### config.mk
export PLATFORM = asap7
export DESIGN_NAME = multi_voice_apu
export DESIGN_NICKNAME = d
export VERILOG_FILES = /design/src/rtl/apu_pkg.sv /design/src/rtl/apu_voice.sv /design/src/rtl/multi_voice_apu.sv
export SDC_FILE = /design/constraint.sdc
export NUM_CORES = 1
export LEC_CHECK = 0
export BUFFER_PORTS_ARGS = -buffer_cell BUFx4_ASAP7_75t_R
export CAP_MARGIN = 20
export CORE_MARGIN = 1.5
export CORE_UTILIZATION = 30
export CORNER = WC
export DETAILED_ROUTE_END_ITERATION = 7
export GPL_ROUTABILITY_DRIVEN = 0
export MAX_ROUTING_LAYER = M5
export PLACE_DENSITY = 0.57
export SYNTH_ARGS = -nofsm -noshare
export SYNTH_HDL_FRONTEND = slang
export SYNTH_SLANG_ARGS = --single-unit
### constraint.sdc
# times in ps, capacitances in fF
create_clock -name clk -period 3040 [get_ports clk]
set_input_delay 0 -clock clk [delete_from_list [all_inputs] [get_ports clk]]
set_output_delay 0 -clock clk [all_outputs]
set_load 1 [all_outputs]
### src/rtl/apu_pkg.sv
// Shared definitions for the multi-voice audio unit: waveform encodings,
// sample width and the noise LFSR polynomial.
package apu_pkg;

  typedef enum logic [1:0] {
    MODE_SAW      = 2'b00,
    MODE_SQUARE   = 2'b01,
    MODE_TRIANGLE = 2'b10,
    MODE_NOISE    = 2'b11
  } wave_mode_e;

  localparam int SAMPLE_BITS = 8;
  localparam int LFSR_BITS   = 13;

  // Feedback taps 12, 8, 2, 0; XNOR feedback so the all-ones state is the lockup.
  localparam logic [LFSR_BITS-1:0] LFSR_TAPS         = 13'b1_0001_0000_0101;
  localparam logic [LFSR_BITS-1:0] LFSR_DEFAULT_SEED = 13'h0E1F;

  function automatic logic [LFSR_BITS-1:0] lfsr_next(input logic [LFSR_BITS-1:0] s);
    logic fb;
    fb = ~(^(s & LFSR_TAPS));
    return {s[LFSR_BITS-2:0], fb};
  endfunction

endpackage

### src/rtl/apu_voice.sv
// One tone voice: period divider, 8-bit phase, decaying envelope,
// waveform shaping and envelope scaling into a registered sample.
module apu_voice
  import apu_pkg::*;
#(
  parameter int ENV_BITS    = 5,
  parameter int PERIOD_BITS = 16
) (
  input  logic                   clk,
  input  logic                   reset,
  input  logic                   frame_tick,
  input  logic                   trigger,
  input  logic                   cfg_we,
  input  wave_mode_e             cfg_mode,
  input  logic [PERIOD_BITS-1:0] cfg_period,
  input  logic [SAMPLE_BITS-1:0] noise_in,
  output logic                   busy,
  output logic [SAMPLE_BITS-1:0] sample
);

  localparam logic [ENV_BITS-1:0]    ENV_FULL   = '1;
  localparam logic [ENV_BITS-1:0]    ENV_ONE    = ENV_BITS'(1);
  localparam logic [PERIOD_BITS-1:0] PERIOD_ONE = PERIOD_BITS'(1);
  localparam logic [SAMPLE_BITS-1:0] PHASE_ONE  = SAMPLE_BITS'(1);
  localparam int                     PROD_BITS  = SAMPLE_BITS + ENV_BITS;

  wave_mode_e             mode;
  logic [PERIOD_BITS-1:0] period_q;
  logic [PERIOD_BITS-1:0] period_pend;
  logic [PERIOD_BITS-1:0] pend_eff;
  logic [PERIOD_BITS-1:0] div;
  logic [SAMPLE_BITS-1:0] phase;
  logic [SAMPLE_BITS-1:0] noise_q;
  logic [ENV_BITS-1:0]    env;
  logic [SAMPLE_BITS-1:0] raw;
  logic [PROD_BITS-1:0]   product;

  // A write in the same cycle as a reload is the period that reload picks up.
  always_comb begin
    pend_eff = period_pend;
    if (cfg_we) begin
      pend_eff = cfg_period;
    end
  end

  always_ff @(posedge clk or posedge reset) begin
    if (reset) begin
      mode        <= MODE_SAW;
      period_q    <= '0;
      period_pend <= '0;
      div         <= '0;
      phase       <= '0;
      noise_q     <= '0;
    end else begin
      if (cfg_we) begin
        mode        <= cfg_mode;
        period_pend <= cfg_period;
      end
      // A stopped voice (period 0) has no reload to wait for, so it starts at once.
      if (period_q == '0) begin
        period_q <= pend_eff;
      end else if (div == '0) begin
        period_q <= pend_eff;
        div      <= (pend_eff == '0) ? '0 : pend_eff - PERIOD_ONE;
        phase    <= phase + PHASE_ONE;
        noise_q  <= noise_in;
      end else begin
        div <= div - PERIOD_ONE;
      end
    end
  end

  // Trigger wins over a coincident frame tick.
  always_ff @(posedge clk or posedge reset) begin
    if (reset) begin
      env <= '0;
    end else if (trigger) begin
      env <= ENV_FULL;
    end else if (frame_tick && (env != '0)) begin
      env <= env - ENV_ONE;
    end
  end

  always_comb begin
    raw = '0;
    case (mode)
      MODE_SAW:      raw = phase;
      MODE_SQUARE:   raw = {SAMPLE_BITS{phase[SAMPLE_BITS-1]}};
      MODE_TRIANGLE: raw = phase[SAMPLE_BITS-1] ? ~{phase[SAMPLE_BITS-2:0], 1'b0}
                                                :  {phase[SAMPLE_BITS-2:0], 1'b0};
      MODE_NOISE:    raw = noise_q;
      default:       raw = '0;
    endcase
    if (period_q == '0) begin
      raw = '0;
    end
  end

  always_comb begin
    product = {{ENV_BITS{1'b0}}, raw} * {{SAMPLE_BITS{1'b0}}, env};
  end

  always_ff @(posedge clk or posedge reset) begin
    if (reset) begin
      sample <= '0;
    end else begin
      sample <= product[ENV_BITS +: SAMPLE_BITS];
    end
  end

  assign busy = (env != '0);

endmodule

### src/rtl/multi_voice_apu.sv
// Multi-voice audio unit: NUM_VOICES tone voices sharing a noise LFSR,
// summed into an unsigned mix and rendered as a 1-bit PWM output.
module multi_voice_apu
  import apu_pkg::*;
#(
  parameter int                    NUM_VOICES  = 4,
  parameter int                    ENV_BITS    = 5,
  parameter int                    PERIOD_BITS = 16,
  parameter logic [LFSR_BITS-1:0]  LFSR_SEED   = LFSR_DEFAULT_SEED
) (
  input  logic                   clk,
  input  logic                   reset,
  input  logic                   frame_tick,
  input  logic [NUM_VOICES-1:0]  trigger,
  input  logic                   cfg_we,
  input  logic [2:0]             cfg_voice,
  input  logic [1:0]             cfg_mode,
  input  logic [PERIOD_BITS-1:0] cfg_period,
  output logic [NUM_VOICES-1:0]  busy,
  output logic                   sound
);

  localparam int                  MIX_BITS = SAMPLE_BITS + $clog2(NUM_VOICES);
  localparam logic [MIX_BITS-1:0] CNT_ONE  = MIX_BITS'(1);

  logic [LFSR_BITS-1:0]   lfsr;
  logic [SAMPLE_BITS-1:0] samples [NUM_VOICES];
  logic [MIX_BITS-1:0]    mix_sum;
  logic [MIX_BITS-1:0]    mix;
  logic [MIX_BITS-1:0]    pwm_cnt;
  logic [MIX_BITS-1:0]    pwm_level;

  always_ff @(posedge clk or posedge reset) begin
    if (reset) begin
      lfsr <= LFSR_SEED;
    end else begin
      lfsr <= lfsr_next(lfsr);
    end
  end

  // Writes addressed past the last voice match no generate index and are dropped.
  for (genvar i = 0; i < NUM_VOICES; i++) begin : g_voice
    localparam logic [2:0] VIDX = 3'(i);
    logic voice_we;

    assign voice_we = cfg_we && (cfg_voice == VIDX);

    apu_voice #(
      .ENV_BITS    (ENV_BITS),
      .PERIOD_BITS (PERIOD_BITS)
    ) u_voice (
      .clk        (clk),
      .reset      (reset),
      .frame_tick (frame_tick),
      .trigger    (trigger[i]),
      .cfg_we     (voice_we),
      .cfg_mode   (wave_mode_e'(cfg_mode)),
      .cfg_period (cfg_period),
      .noise_in   (lfsr[SAMPLE_BITS-1:0]),
      .busy       (busy[i]),
      .sample     (samples[i])
    );
  end

  always_comb begin
    mix_sum = '0;
    for (int i = 0; i < NUM_VOICES; i++) begin
      mix_sum = mix_sum + MIX_BITS'(samples[i]);
    end
  end

  // The level only changes at counter wrap so each PWM period is glitch-free.
  always_ff @(posedge clk or posedge reset) begin
    if (reset) begin
      mix       <= '0;
      pwm_cnt   <= '0;
      pwm_level <= '0;
      sound     <= 1'b0;
    end else begin
      mix     <= mix_sum;
      pwm_cnt <= pwm_cnt + CNT_ONE;
      if (pwm_cnt == '0) begin
        pwm_level <= mix;
      end
      sound <= (pwm_cnt < pwm_level);
    end
  end

endmodule

== After elaboration in Yosys (flattened, before gate mapping) ==
Index checks and enable logic that the tools add are counted.

* Bits in registers: 360
* Bits of input ports: 29
* Output and inout port bits: 5
* Word-level logic and storage cells: 169

* $add $sub $neg: 20
* Multiply operators: 4
* Magnitude comparators: 1
* Equal/unequal tests: 15
* Multiplexer cells: 40
* Bitwise gates (word level): 9
* Reduce and logical (&&, ||, !) cells: 43

{| class="wikitable"
|+ Operators by type and width
! cell !! number
|-
| $mux 16 || 20
|-
| $logic_not 16->1 || 12
|-
| $pmux 8 s4 || 4
|-
| $sub 16x1->16 const B || 8
|-
| $mux 8 || 8
|-
| $mul 8x5->13 || 4
|-
| $mux 5 || 8
|-
| $add 8x1->8 const B || 4
|-
| $not 8->8 || 4
|-
| $reduce_bool 5->1 || 4
|-
| $sub 5x1->5 const B || 4
|-
| $eq 2x2->1 const B || 8
|-
| $reduce_bool 2->1 || 8
|-
| $reduce_xor 13->1 || 1
|-
| $add 10x1->10 const B || 1
|-
| $add 10x8->10 || 1
|-
| $add 9x8->10 || 1
|-
| $logic_not 10->1 || 1
|-
| $lt 10x10->1 || 1
|-
| $add 8x8->9 || 1
|-
| $eq 2x1->1 const B || 4
|-
| $logic_and 1x1->1 || 8
|-
| $logic_not 2->1 || 4
|-
| $reduce_and 2->1 || 4
|-
| other kinds (4) || 9
|}

== Logic depth before layout (Yosys ltp) ==
Gate-level depths: netlist (run 1).

* Depth after elaboration: 6
* Mapped depth: 23
* Mapped depth without buffers: 21

== Modules after synthesis ==
Synthesis (run 1) repeated with hierarchy kept, for this count alone.

* Cell total of the unflattened synthesis: 2602
* Area, all modules: 361.861 sq um

{| class="wikitable"
|+ Modules (own cells, without submodules)
! module !! instances !! cells each !! area each (sq um) !! seq. area each (sq um)
|-
| apu_voice (g_voice[1].u_voice ...) || 3 || 594 || 81.706 || 29.947
|-
| apu_voice (g_voice[0].u_voice) || 1 || 602 || 81.648 || 29.947
|-
| multi_voice_apu || 1 || 218 || 35.094 || 16.680
|}

== Least setup slack after synthesis (run 1) ==
No wires, ideal clock.

* Kind: register -> register
* Start: register g_voice[3].u_voice.period_q[14]
* End: register g_voice[3].u_voice.sample[5]
* Setup time: 34.2 ps
* Arrival: 1137.5 ps
* Required time: 3005.8 ps
* Setup slack: 1868.3 ps
* Stages on the path, launching flop included: 24
* Buffers on the path: 4
* Period minus slack after synthesis: 1171.7 ps
* Cell sequence: DFFASRHQNx1 AND4x1 AND5x1 NAND2x1 BUFx2 BUFx2 BUFx2 AND3x1 FAx1 INVx1 FAx1 INVx1 FAx1 INVx1 AO31x2 AO22x1 AO22x1 BUFx2 FAx1 MAJx2 MAJx2 OAI22x1 XNOR2x2 XNOR2x2

* Cells in the longest elaborated chain, start to end: 3

{| class="wikitable"
|+ Ends and longest elaborated chain
! item !! line !! text
|-
| start, declared || apu_voice.sv:28 || <nowiki>logic [PERIOD_BITS-1:0] period_q;</nowiki>
|-
| start signal, assigned || apu_voice.sv:61 || <nowiki>period_q <= pend_eff;</nowiki>
|-
| start signal, assigned || apu_voice.sv:63 || <nowiki>period_q <= pend_eff;</nowiki>
|-
| $logic_not 16->1 || apu_voice.sv:94 || <nowiki>if (period_q == '0) begin</nowiki>
|-
| $mux 8 || apu_voice.sv:94 ||
|-
| $mul 8x5->13 || apu_voice.sv:100 || <nowiki>product = {{ENV_BITS{1'b0}}, raw} * {{SAMPLE_BITS{1'b0}}, env};</nowiki>
|-
| net g_voice[3].u_voice.product[10] || apu_voice.sv:36 || <nowiki>logic [PROD_BITS-1:0] product;</nowiki>
|-
| end signal, assigned || apu_voice.sv:107 || <nowiki>sample <= product[ENV_BITS +: SAMPLE_BITS];</nowiki>
|-
| end, declared || apu_voice.sv:18 || <nowiki>output logic [SAMPLE_BITS-1:0] sample</nowiki>
|}

The timed path passes the listed nets, and every way through them passes these cells.
A chain may end at the register's enable or synchronous reset.

== Worst setup path after layout (run 1) ==
* Start: register g_voice[3].u_voice.mode[0]
* End: register g_voice[3].u_voice.sample[5]

* Cells in the longest elaborated chain, start to end: 4
* Elaborated cells on any way between the ends: 7
* Classes of those cells: 1 x mul; 3 x eq/ne; 2 x mux; 1 x reduce/logical

{| class="wikitable"
|+ Ends and longest elaborated chain
! item !! line !! text
|-
| start, declared || apu_voice.sv:27 || <nowiki>wave_mode_e mode;</nowiki>
|-
| start signal, assigned || apu_voice.sv:56 || <nowiki>mode <= cfg_mode;</nowiki>
|-
| $eq 2x2->1, or another cell as far along || apu_voice.sv:86 || <nowiki>case (mode)</nowiki>
|-
| $pmux 8 s4 (*) || apu_voice.sv:86 ||
|-
| $mux 8 (*) || apu_voice.sv:94 ||
|-
| $mul 8x5->13 (*) || apu_voice.sv:100 ||
|-
| net g_voice[3].u_voice.product[10] || apu_voice.sv:36 ||
|}

Mark *: on every way through the listed nets, which the timed path passes. The rest lies on a longest branch.

==> results of run 1 <==
-- critical path, stage by stage, from the launching register on --
cell	delay, ps
DFFASRHQNx1	167
INVx1	137
NAND2x1	39
AO32x1	69
NAND2x1	43
NOR2x1	40
FAx1	76
INVx1	30
FAx1	59
INVx1	30
FAx1	117
INVx1	37
AO31x2	43
AO22x1	32
AO22x1	52
FAx1	47
MAJx2	54
MAJx2	48
OAI22x1	24
XNOR2x2	58
XNOR2x2	43
-- cell usage in the layout, fill, tap and decap left out, types with 4 or more instances in the layout --
cell / synthesis / routed
AND5x1: 39 / 39
AND4x1: 34 / 34
TIEHIx1: 1 / 360
AO32x1: 10 / 10
OR2x2: 59 / 59
XNOR2x2: 149 / 149
NOR2x1: 128 / 128
AND2x2: 80 / 80
DFFASRHQNx1: 360 / 360
AOI21x1: 52 / 52
MAJx2: 50 / 50
OA22x2: 4 / 4
XOR2x2: 56 / 56
FAx1: 85 / 85
NAND3x1: 4 / 4
OR5x1: 9 / 9
OAI21x1: 85 / 85
OA211x2: 58 / 58
AO21x1: 142 / 142
OA21x2: 168 / 168
OR3x1: 51 / 51
OR4x1: 11 / 11
BUFx4: 0 / 33
BUFx8: 0 / 5
BUFx16f: 0 / 20
AO211x2: 4 / 4
AO221x1: 15 / 15
NAND2x1: 256 / 256
AO22x1: 13 / 13
AND3x1: 112 / 112
INVx1: 325 / 324
BUFx2: 108 / 128
OAI22x1: 5 / 5
-- area by class of cell --
class                           instances  area [um^2]  share of cell area (%)
Clock buffer                           34        8.340                   2.147
Clock inverter                          8        1.283                  0.3302
Inverter                              328        14.43                   3.715
Multi-Input combinational cell       1694        190.0                   48.91
Sequential cell                       360        136.5                   35.13
Tap cell                              316        9.215                   2.372
Tie cell                              360        15.75                   4.053
Timing Repair Buffer                  162        13.02                   3.351
-- path summary, 6_finish.rpt --
path / cells past startpoint / start / endpoint / slack, ps
worst max-delay path: 20 / g_voice[3].u_voice.mode[0]$_DFFE_PP0P_ / g_voice[3].u_voice.sample[5]$_DFF_PP0_ / 1756
worst min-delay path: 6 / reset / g_voice[3].u_voice.phase[4]$_DFFE_PP0P_ / 8
worst max register to register: 20 / g_voice[3].u_voice.mode[0]$_DFFE_PP0P_ / g_voice[3].u_voice.sample[5]$_DFF_PP0_ / 1756
worst min register to register: 1 / lfsr[9]$_DFF_PP1_ / lfsr[10]$_DFF_PP1_ / 61
max in group asynchronous: 8 / reset / g_voice[2].u_voice.period_q[8]$_DFFE_PP0P_ / 2575
min in group clk: 5 / frame_tick / g_voice[0].u_voice.env[1]$_DFFE_PP0P_ / 10
-- registers in the layout, summed over array words and instances, names as in the netlist, 8 cells and up --
signal,cells
g_voice.u_voice.env,20
lfsr,13
g_voice.u_voice.div,64
g_voice.u_voice.sample,32
g_voice.u_voice.period_q,64
mix,10
g_voice.u_voice.period_pend,64
g_voice.u_voice.noise_q,32
pwm_cnt,10
pwm_level,10
g_voice.u_voice.mode,8
g_voice.u_voice.phase,32
-- per-stage QoR --
step / hold slack, ps / instances / instance area (um^2) / setup slack (ps) / total power [mW]
CTS: 0.7741 / 3262 / 388.5 / 1749 / 0.5103
detailed placement: 49.27 / 3111 / 370.9 / 1765 / 0.4200
finish: 8.176 / 3262 / 388.5 / 1756 / 0.5051
global route: 3.225 / 3262 / 388.5 / 1679 / 0.5300
floorplan: 6.634 / 2861 / 365.6 / 841.4 / 0.4001
global placement: 48.92 / 3111 / 370.9 / 1777 / 0.4183
-- cells by family after synthesis --
group / Yosys count / synth area share (%)
AND/OR/NAND/NOR: 785 / 20.33
AO/OA/AOI/OAI: 569 / 17.75
buffers and inverters: 447 / 6.672
flip-flops: 360 / 39.01
XOR/XNOR: 205 / 9.397
adder cells (fa/ha/maj): 135 / 6.834
other: 1 / 0.01250
-- report_power, final --
group / internal [mW] / switching, mW / leakage (nW) / total (mW)
clock: 0.0461 / 0.0409 / 192 / 0.0872
combinational: 0.145 / 0.145 / 2860 / 0.293
sequential: 0.114 / 0.00937 / 916 / 0.125
total: 0.306 / 0.195 / 3970 / 0.505
-- layer usage --
metal	global-route usage [%]	wire, um	up-vias
M5	0.6864	98	0
M3	12.23	3461	611
M6	-	0	0
M7	-	0	-
M2	14.14	2797	13250
M1	-	-	8576
M4	0.6816	289	64
==> run metrics, run 1 <==
initial detailed-routing violation count=570; status=complete, no violations; Hold Path Class=in -> async; share of layout cells above drive strength 1=~29%; Worst Tran Pin Value=292.7 ps; Gate Count Post-Synth=2502; die footprint=1380 um^2; nature of the critical path startpoint=flop; fillcell total=5479; die width=37.15 um; Arr. time, crit path=1389 ps; area fraction of the dominant cell type after synthesis=between 30 and 40%; synth unique cells=42; Nets=3043; clk sinks=360; synth top area cells=DFFASRHQNx1 (39%), XNOR2x2 (6.8%), NAND2x1 (6.4%); Clock Path Buffers=3; global-route wire length before repair=10690 um; hold buffer count at CTS=109; GRT overflow=0; post-CTS setup buffer count=0; drt via density=slightly below 7; crit end category=flop; clk root buf=BUFx8; Core Area=1161 um^2; cell with the most instances after synthesis=DFFASRHQNx1; PwrDens=1300 nW/um^2; CTS tree=built; Total Routed Length=6648 um; setup TNS=0 ps; crit path time final=1284 ps; FP Rows=126; data required time of the worst path=3144 ps; Clock Latency Late Sink=143 ps; Hold Fails Final Rpt=0; Routed Antenna Nets=0; slew margin rel.=under 10%; final setup vio count=0; # H-tree levels=1; I/O Buffers=33; Layout area overhead=11.05%; crit path kind=reg -> reg; Post-Syn Area=~350 um^2; sequential share of the synthesized area=approximately two fifths; antenna cells=0; HPWL Detailed=between 4000 and 5000 um; # DRC=0; vias in the first global route=~20k; Most used DFF post-synth=DFFASRHQNx1; MaxCap Viol Count=0; Avg Inst Size Synth=0.1398 um^2; Max Slew Vio Count=0; VDD IR max=0.0005478 V; drt first pass iters=4; Critical Path Fanout Max=15; via count=around 23k; io pins=34; CTS Buf Count=23; Post-synth top cells=DFFASRHQNx1 (360), INVx1 (325), NAND2x1 (256); Pleak=3972 nW; #FFs+latches synth=360; WL per Instance=a little over 2 um; Final Util=between 30% and 40%; Tcrit/Tclk final=a little over two fifths; Starting Density=30.13%; Final Skew=17.99 ps; GRT Util Overall=7.475%; largest net degree at the start of global routing=71; Worst-path clk slew=roughly 22 ps; warning count from the yosys run=1; unrepaired setup endpoints after global routing=no; Die Y=37.15 um; ys async rst share=100.0%; post-synth top area cell=DFFASRHQNx1; highest clock rate=between 700 and 800 MHz
No activity file was read; power rests on OpenSTA's default activity.
==> run 2, diff against run 1 <==
- PLACE_DENSITY: 0.57 -> 0.59
- clock period: 3040 -> 1060 ps (I/O delays scaled with it)
==> run metrics, run 2 (synthesized netlist as in run 1, its figures left out) <==
status=complete, no violations; setup TNS=0 ps (unchanged); Final Skew=22.66 ps (+4.673 ps); Psw=584.4 uW (+200%); Total Routed Length=6668 um (+0.30%); Die Y=37.15 um (unchanged); largest net degree at the start of global routing=79 (+11%); Levels on crit path=21 (+5.0%); biggest regs=g_voice.u_voice.div: 64 flops, g_voice.u_voice.period_pend: 64 flops, g_voice.u_voice.period_q: 64 flops; Finished Layout Cells=3413 (+4.6%); unrepaired setup endpoints after global routing=yes; data required time of the worst path=1160 ps (-1984 ps); CP max stage delay=105 ps (-62 ps); # DRC=0 (unchanged); FP Rows=126 (unchanged); Hold Path Class=in -> async; Comb pwr share=60.6% (+2.5 points); antenna cells=0 (unchanged); via count=22.98k (+2.1%); clk sinks=360 (unchanged); Max Slew Vio Count=0 (unchanged); Core Area=1161 um^2 (unchanged); MaxCap Viol Count=0 (unchanged); die footprint=1380 um^2 (unchanged); Routed Antenna Nets=0 (unchanged); post-place setup slack=-3.773 ps (-1769 ps); Critical Path Fanout Max=6 (-9); Final Util=34.58% (+1.1 points); Clock Path Buffers=3 (unchanged); CTS Buf Count=22 (-4.3%); nature of the critical path startpoint=flop; # H-tree levels=1 (unchanged); HPWL Detailed=4959 um (+0.23%); final setup vio count=0 (unchanged); share of layout cells above drive strength 1=32.58% (+4.0 points); sequential share of power=23.4% (-1.3 points); CP startpoint=g_voice[1].u_voice.mode[1]$_DFFE_PP0P_; worst r2r path cells=21 (+5.0%); Starting Density=30.13% (unchanged); io pins=34 (unchanged); Tcrit/Tclk final=97.89% (+56 points); WL per Instance=1.954 um (-4.1%); Worst Slack Setup Final=22.40 ps (-1733 ps); Nets=3196 (+5.0%); drt via density=6.732 (-2.4%); clk root buf=BUFx8; reg2reg start=g_voice[1].u_voice.mode[1]$_DFFE_PP0P_; I/O Buffers=33 (unchanged); Clock Latency Late Sink=145 ps (+3 ps); vias in the first global route=20.81k (+2.2%); WP buf/inv=3 (-1); Hold Fails Final Rpt=0 (unchanged); global-route wire length before repair=10620 um (-0.65%); r2r setup slk=22 ps (-1733 ps); clock share of power=16.0% (-1.3 points); Layout area overhead=14.75%; PwrDens=3747 nW/um^2 (+190%); crit path time final=1038 ps (-246.8 ps); critical-path cell list=BUFx3, AND2x4, AO21x1, AO221x1, NOR2x1, XNOR2x2, XNOR2x2, FAx1, INVx1, FAx1, AND2x2, OR4x1, AND2x2, FAx1, INVx1, MAJx2, MAJx2, OA21x2, OA21x2, OAI22x1, XNOR2x2; slew margin rel.=20.53% (+12 points); VDD IR max=0.001684 V (+210%); GRT overflow=0 (unchanged); drt first pass iters=4 (unchanged); Worst-path clk slew=24 ps (+2 ps); initial detailed-routing violation count=617 (+8.2%); Arr. time, crit path=1138 ps (-251 ps); CTS tree=built; Internal Power=915.9 uW (+200%); Top delay family on crit path=adder cells; highest clock rate=963.8 MHz (+24%); die width=37.15 um (unchanged); Sw Share=38.84% (+0.17 points); CP max-delay cell=DFFASRHQNx1; Worst Tran Pin Value=254.3 ps (-38.40 ps); crit end category=flop; crit path kind=reg -> reg; most frequent cells in the layout=DFFASRHQNx1 (360), TIEHIx1 (360), INVx1 (321), NAND2x1 (251), BUFx2 (250); cell count after placement=3196 (+2.7%); Worst R2R End=g_voice[1].u_voice.sample[5]$_DFF_PP0_; Pleak=4207 nW (+5.9%); GRT Util Overall=7.427% (-0.048 points)
run 2: area by class of cell:
class / instances / area [um^2]
Inverter: 328 / 14.59
Tap cell: 316 / 9.215
Timing Repair Buffer: 316 / 25.00
Tie cell: 360 / 15.75
Clock buffer: 25 / 7.203
Sequential cell: 360 / 136.5
Fill cell: 5469 / 759.6
Clock inverter: 14 / 1.910
Multi-Input combinational cell: 1694 / 191.3
run 2: worst max path at each step:
stage	end	slack (ps)
floorplan	g_voice[1].u_voice.sample[5]$_DFF_PP0_	-60
global placement	g_voice[0].u_voice.sample[6]$_DFF_PP0_	0.4
CTS	g_voice[2].u_voice.sample[7]$_DFF_PP0_	0.4
global route	g_voice[1].u_voice.sample[5]$_DFF_PP0_	-22
finish	g_voice[1].u_voice.sample[5]$_DFF_PP0_	22
detailed placement	g_voice[0].u_voice.sample[6]$_DFF_PP0_	-4
run 2: through the flow:
stage               hold WS [ps]  cell area (um^2)  power [mW]
finish                     8.452             401.5       1.504
global route               8.117             401.5       1.576
CTS                        3.779             397.0       1.489
detailed placement         46.93             378.1       1.221
global placement           46.44             378.1       1.215
floorplan                  6.634             366.8       1.137
run 2: worst min-delay path, stage by stage:
cell	delay, ps
BUFx2	23
BUFx2	26
BUFx4	37
BUFx2	39
INVx11	16
BUFx6f	53
run 2: power groups by stage:
| stage | clock, mW | combinational [mW] | sequential, mW |
|---|---|---|---|
| floorplan | 0 | 0.781 | 0.355 |
| global placement | 0 | 0.857 | 0.358 |
| detailed placement | 0 | 0.863 | 0.358 |
| CTS | 0.246 | 0.891 | 0.353 |
| global route | 0.255 | 0.966 | 0.355 |
| finish | 0.240 | 0.912 | 0.352 |
run 2: what timing repair did:
action,CTS,global route
setup buffers,16,47
hold buffers,115,0
hold endpoints to repair,269,0
pin swaps,13,42
setup endpoints to repair,8,13
run 2: layer usage:
layer	wire [um]	vias up	global-route usage [%]
M1	-	8879	-
M3	3468	681	12.28
M5	122	0	0.7690
M7	0	-	-
M4	332	57	0.7283
M6	0	0	-
M2	2744	13360	13.77
==> run 3, diff against run 2 <==
- SYNTH_HIERARCHICAL: default -> 1
- SYNTH_MINIMUM_KEEP_SIZE: default -> 0
- clock period: 1060 -> 925 ps (I/O delays scaled with it)
==> run metrics, run 3 <==
post-synth top area cell=DFFASRHQNx1; largest net degree at the start of global routing=48 (-39%); Clock Latency Late Sink=145 ps (about the same); failing checks=setup timing; via count=25.60k (+11%); Finished Layout Cells=3827 (+12%); Post-synth top cells=DFFASRHQNx1 (360), INVx1 (315), NAND2x1 (220); Worst Tran Pin Value=257.1 ps (+2.791 ps); Sw Share=37.35% (-1.5 points); vias in the first global route=23.46k (+13%); crit end category=flop; drt via density=6.688 (-0.65%); final setup vio count=27 (+27); CP max stage delay=119 ps (+14 ps); die footprint=1424 um^2 (+3.2%); Pleak=4758 nW (+13%); Critical Path Fanout Max=5 (-1); Final Skew=18.92 ps (-3.737 ps); clock share of power=12.6% (-3.4 points); most frequent cells in the layout=BUFx2 (522), DFFASRHQNx1 (360), TIEHIx1 (360), INVx1 (302), NAND2x1 (217); I/O Buffers=33 (unchanged); Total Routed Length=7525 um (+13%); M3 Track Usage GR=13.75% (+1.5 points); crit path time final=1083 ps (+45.79 ps); busiest layer in global routing=M2; synth unique cells=50 (+19%); Psw=907.1 uW (+55%); drt first pass iters=4 (unchanged); initial detailed-routing violation count=671 (+8.8%); Starting Density=30.20% (+0.069 points); GRT overflow=0 (unchanged); Arr. time, crit path=1189 ps (+51 ps); Gate Count Post-Synth=2602 (+4.0%); commonest non-fill, non-tap cell in the layout=BUFx2; # H-tree levels=1 (unchanged); ys async rst share=100.0% (unchanged); Post-Syn Area=361.9 um^2 (+3.4%); CTS Buf Count=23 (+4.5%); synth top area cells=DFFASRHQNx1 (38%), OA21x2 (5.9%), XNOR2x2 (5.9%); Layout area overhead=21.28%; crit path kind=reg -> reg; MaxCap Viol Count=0 (unchanged); CP max-delay cell=DFFASRHQNx1; Die Y=37.73 um (+1.6%); Avg Inst Size Synth=0.1391 um^2 (-0.55%); share of layout cells above drive strength 1=39.08% (+6.5 points); warning count from the yosys run=36 (+35); sequential share of power=18.2% (-5.2 points); FP Rows=128 (+1.6%); nature of the critical path startpoint=flop; HPWL Detailed=5739 um (+16%); global-route wire length before repair=11970 um (+13%); Max Slew Vio Count=0 (unchanged); Nets=3598 (+13%); Tcrit/Tclk final=117.1% (+19 points); io pins=34 (unchanged); VDD IR max=0.002919 V (+73%); Clock Path Buffers=3 (unchanged); Worst-path clk slew=26 ps (+2 ps); post-place setup slack=-163.9 ps (-160.1 ps); hold slack=10.46 ps (+2.009 ps); Hold Path Class=in -> reg; critical-path cell list=BUFx3, AND2x4, AO221x1, OR3x1, NOR2x1, XNOR2x2, XNOR2x2, FAx1, INVx1, FAx1, AO21x1, OR4x1, AO22x2, OAI21x1, FAx1, MAJx2, MAJx2, OA21x2, AO21x1, OR2x2, OAI21x1; cell count after placement=3634 (+14%); WL per Instance=1.966 um (+0.64%); M4 Resource Use GR=0.7593% (+0.031 points); Placed Area=414.1 um^2 (+9.5%); biggest regs=g_voice.u_voice/div: 64 flops, g_voice.u_voice/period_pend: 64 flops, g_voice.u_voice/period_q: 64 flops; Core Area=1198 um^2 (+3.2%); Comb pwr share=69.2% (+8.6 points); cell mode on critical path=FAx1; clk root buf=BUFx8; Finished Cell Area=438.9 um^2 (+9.3%); Top delay family on crit path=adder cells; Final Util=36.63% (+2.1 points); Internal Power=1.517 mW (+66%); M2 GRT Util=15.15% (+1.4 points); antenna cells=0 (unchanged); cell with the most instances after synthesis=DFFASRHQNx1; highest clock rate=923.0 MHz (-4.2%); Most used DFF post-synth=DFFASRHQNx1; unrepaired setup endpoints after global routing=yes; # DRC=0 (unchanged); PwrDens=5533 nW/um^2 (+48%); status=finished, violations left; slew margin rel.=19.66% (-0.87 points); Worst Slack Setup Final=-158.4 ps (-180.8 ps); WP buf/inv=2 (-1); die width=37.73 um (+1.6%); clk sinks=360 (unchanged); fillcell total=5750 (+5.1%); Routed Antenna Nets=0 (unchanged); CTS tree=built; sequential share of the synthesized area=37.71% (-1.3 points); area fraction of the dominant cell type after synthesis=37.71% (-1.3 points); Hold Fails Final Rpt=0 (unchanged); #FFs+latches synth=360 (unchanged); GRT Util Overall=8.175% (+0.75 points); data required time of the worst path=1031 ps (-129 ps)
==> run 3: cell count changes in the layout (fill, tap and decap cells not counted), moves of 25 or more <==
cell and change:
OAI21x1 -35, NAND2x1 -34, BUFx3 +41, OA211x2 -33
AND4x1 +25, NOR2x1 +54, OA21x2 +42, BUFx2 +272
OR3x1 +33
==> run 3: power by group through the flow <==
stage / Clock [mW] / Combinational, mW / Sequential [mW]
3_3_place_gp: 0 / 1.61 / 0.448
4_1_cts: 0.311 / 1.68 / 0.442
3_5_place_dp: 0 / 1.62 / 0.449
2_1_floorplan: 0 / 1.30 / 0.444
5_1_grt: 0.323 / 1.77 / 0.446
6_report: 0.306 / 1.68 / 0.442
==> run 3: metrics by stage <==
step                      TNS [ps]  power, mW
after floorplan              -2341      1.747
after global placement       -2508      2.059
after detailed placement     -2667      2.068
after CTS                    -2785      2.431
after global routing         -3531      2.540
final                        -2479      2.428
==> run 3: final timing paths <==
kind / start / slack, ps / to / cells after the start
worst max-delay path: g_voice[0].u_voice/mode[1]$_DFFE_PP0P_ / -158 / g_voice[0].u_voice/sample[7]$_DFF_PP0_ / 21
worst min-delay path: frame_tick / 10 / g_voice[2].u_voice/env[1]$_DFFE_PP0P_ / 5
worst max register to register: g_voice[0].u_voice/mode[1]$_DFFE_PP0P_ / -158 / g_voice[0].u_voice/sample[7]$_DFF_PP0_ / 21
worst min register to register: lfsr[10]$_DFF_PP1_ / 57 / lfsr[11]$_DFF_PP1_ / 1
max in group asynchronous: reset / 672 / g_voice[3].u_voice/period_pend[5]$_DFF_PP0_ / 6
min in group asynchronous: reset / 24 / g_voice[2].u_voice/sample[0]$_DFF_PP0_ / 5
==> run 3: worst min-delay path: cells and delay by family <==
| kind | cells | cell delay [ps] |
|---|---|---|
| buffers and inverters | 2 | 70 |
| AND/OR/NAND/NOR | 2 | 64 |
| XOR/XNOR | 1 | 37 |
==> run 3: layer usage <==
layer  wire length, um  part of all wire [%]  vias to the layer above
M7                   0                     0                        -
M6                   0                     0                        0
M4                 367                   4.9                       63
M2                3085                    41                    14880
M3                3986                    53                      775
M5                  86                   1.1                        0
M1                   -                     -                     9881
==> run 3: area by class of cell <==
class / instances / area, um^2 / share of cell area [%]
Inverter: 318 / 14.22 / 3.239
Tie cell: 360 / 15.75 / 3.588
Multi-Input combinational cell: 1783 / 201.2 / 45.84
Tap cell: 321 / 9.360 / 2.133
Clock buffer: 32 / 8.573 / 1.953
Clock inverter: 10 / 2.624 / 0.5980
Timing Repair Buffer: 643 / 50.72 / 11.56
Sequential cell: 360 / 136.5 / 31.10
==> run 3: cells by family (layout without fill, tap and decap cells) <==
family / Yosys count / count (layout) / share of synthesized area (%)
AOI/OAI and AO/OA: 571 / 571 / 17.40
xor gates and xnor gates: 202 / 202 / 9.013
adders and majority gates: 115 / 115 / 5.782
buffers and inverters: 454 / 1003 / 7.035
DFF: 360 / 360 / 37.71
other: 5 / 360 / 0.06044
and+or+nand+nor: 895 / 895 / 22.99
==> run 3: what timing repair did <==
| action | 4_1_cts | 5_1_grt |
|---|---|---|
| setup buffers | 50 | 22 |
| hold buffers | 94 | 0 |
| hold endpoints to repair | 335 | 0 |
| cloned | 1 | 0 |
| gates resized for setup | 56 | 27 |
| endpoints found under the setup margin | 29 | 32 |
| pin swaps | 88 | 85 |
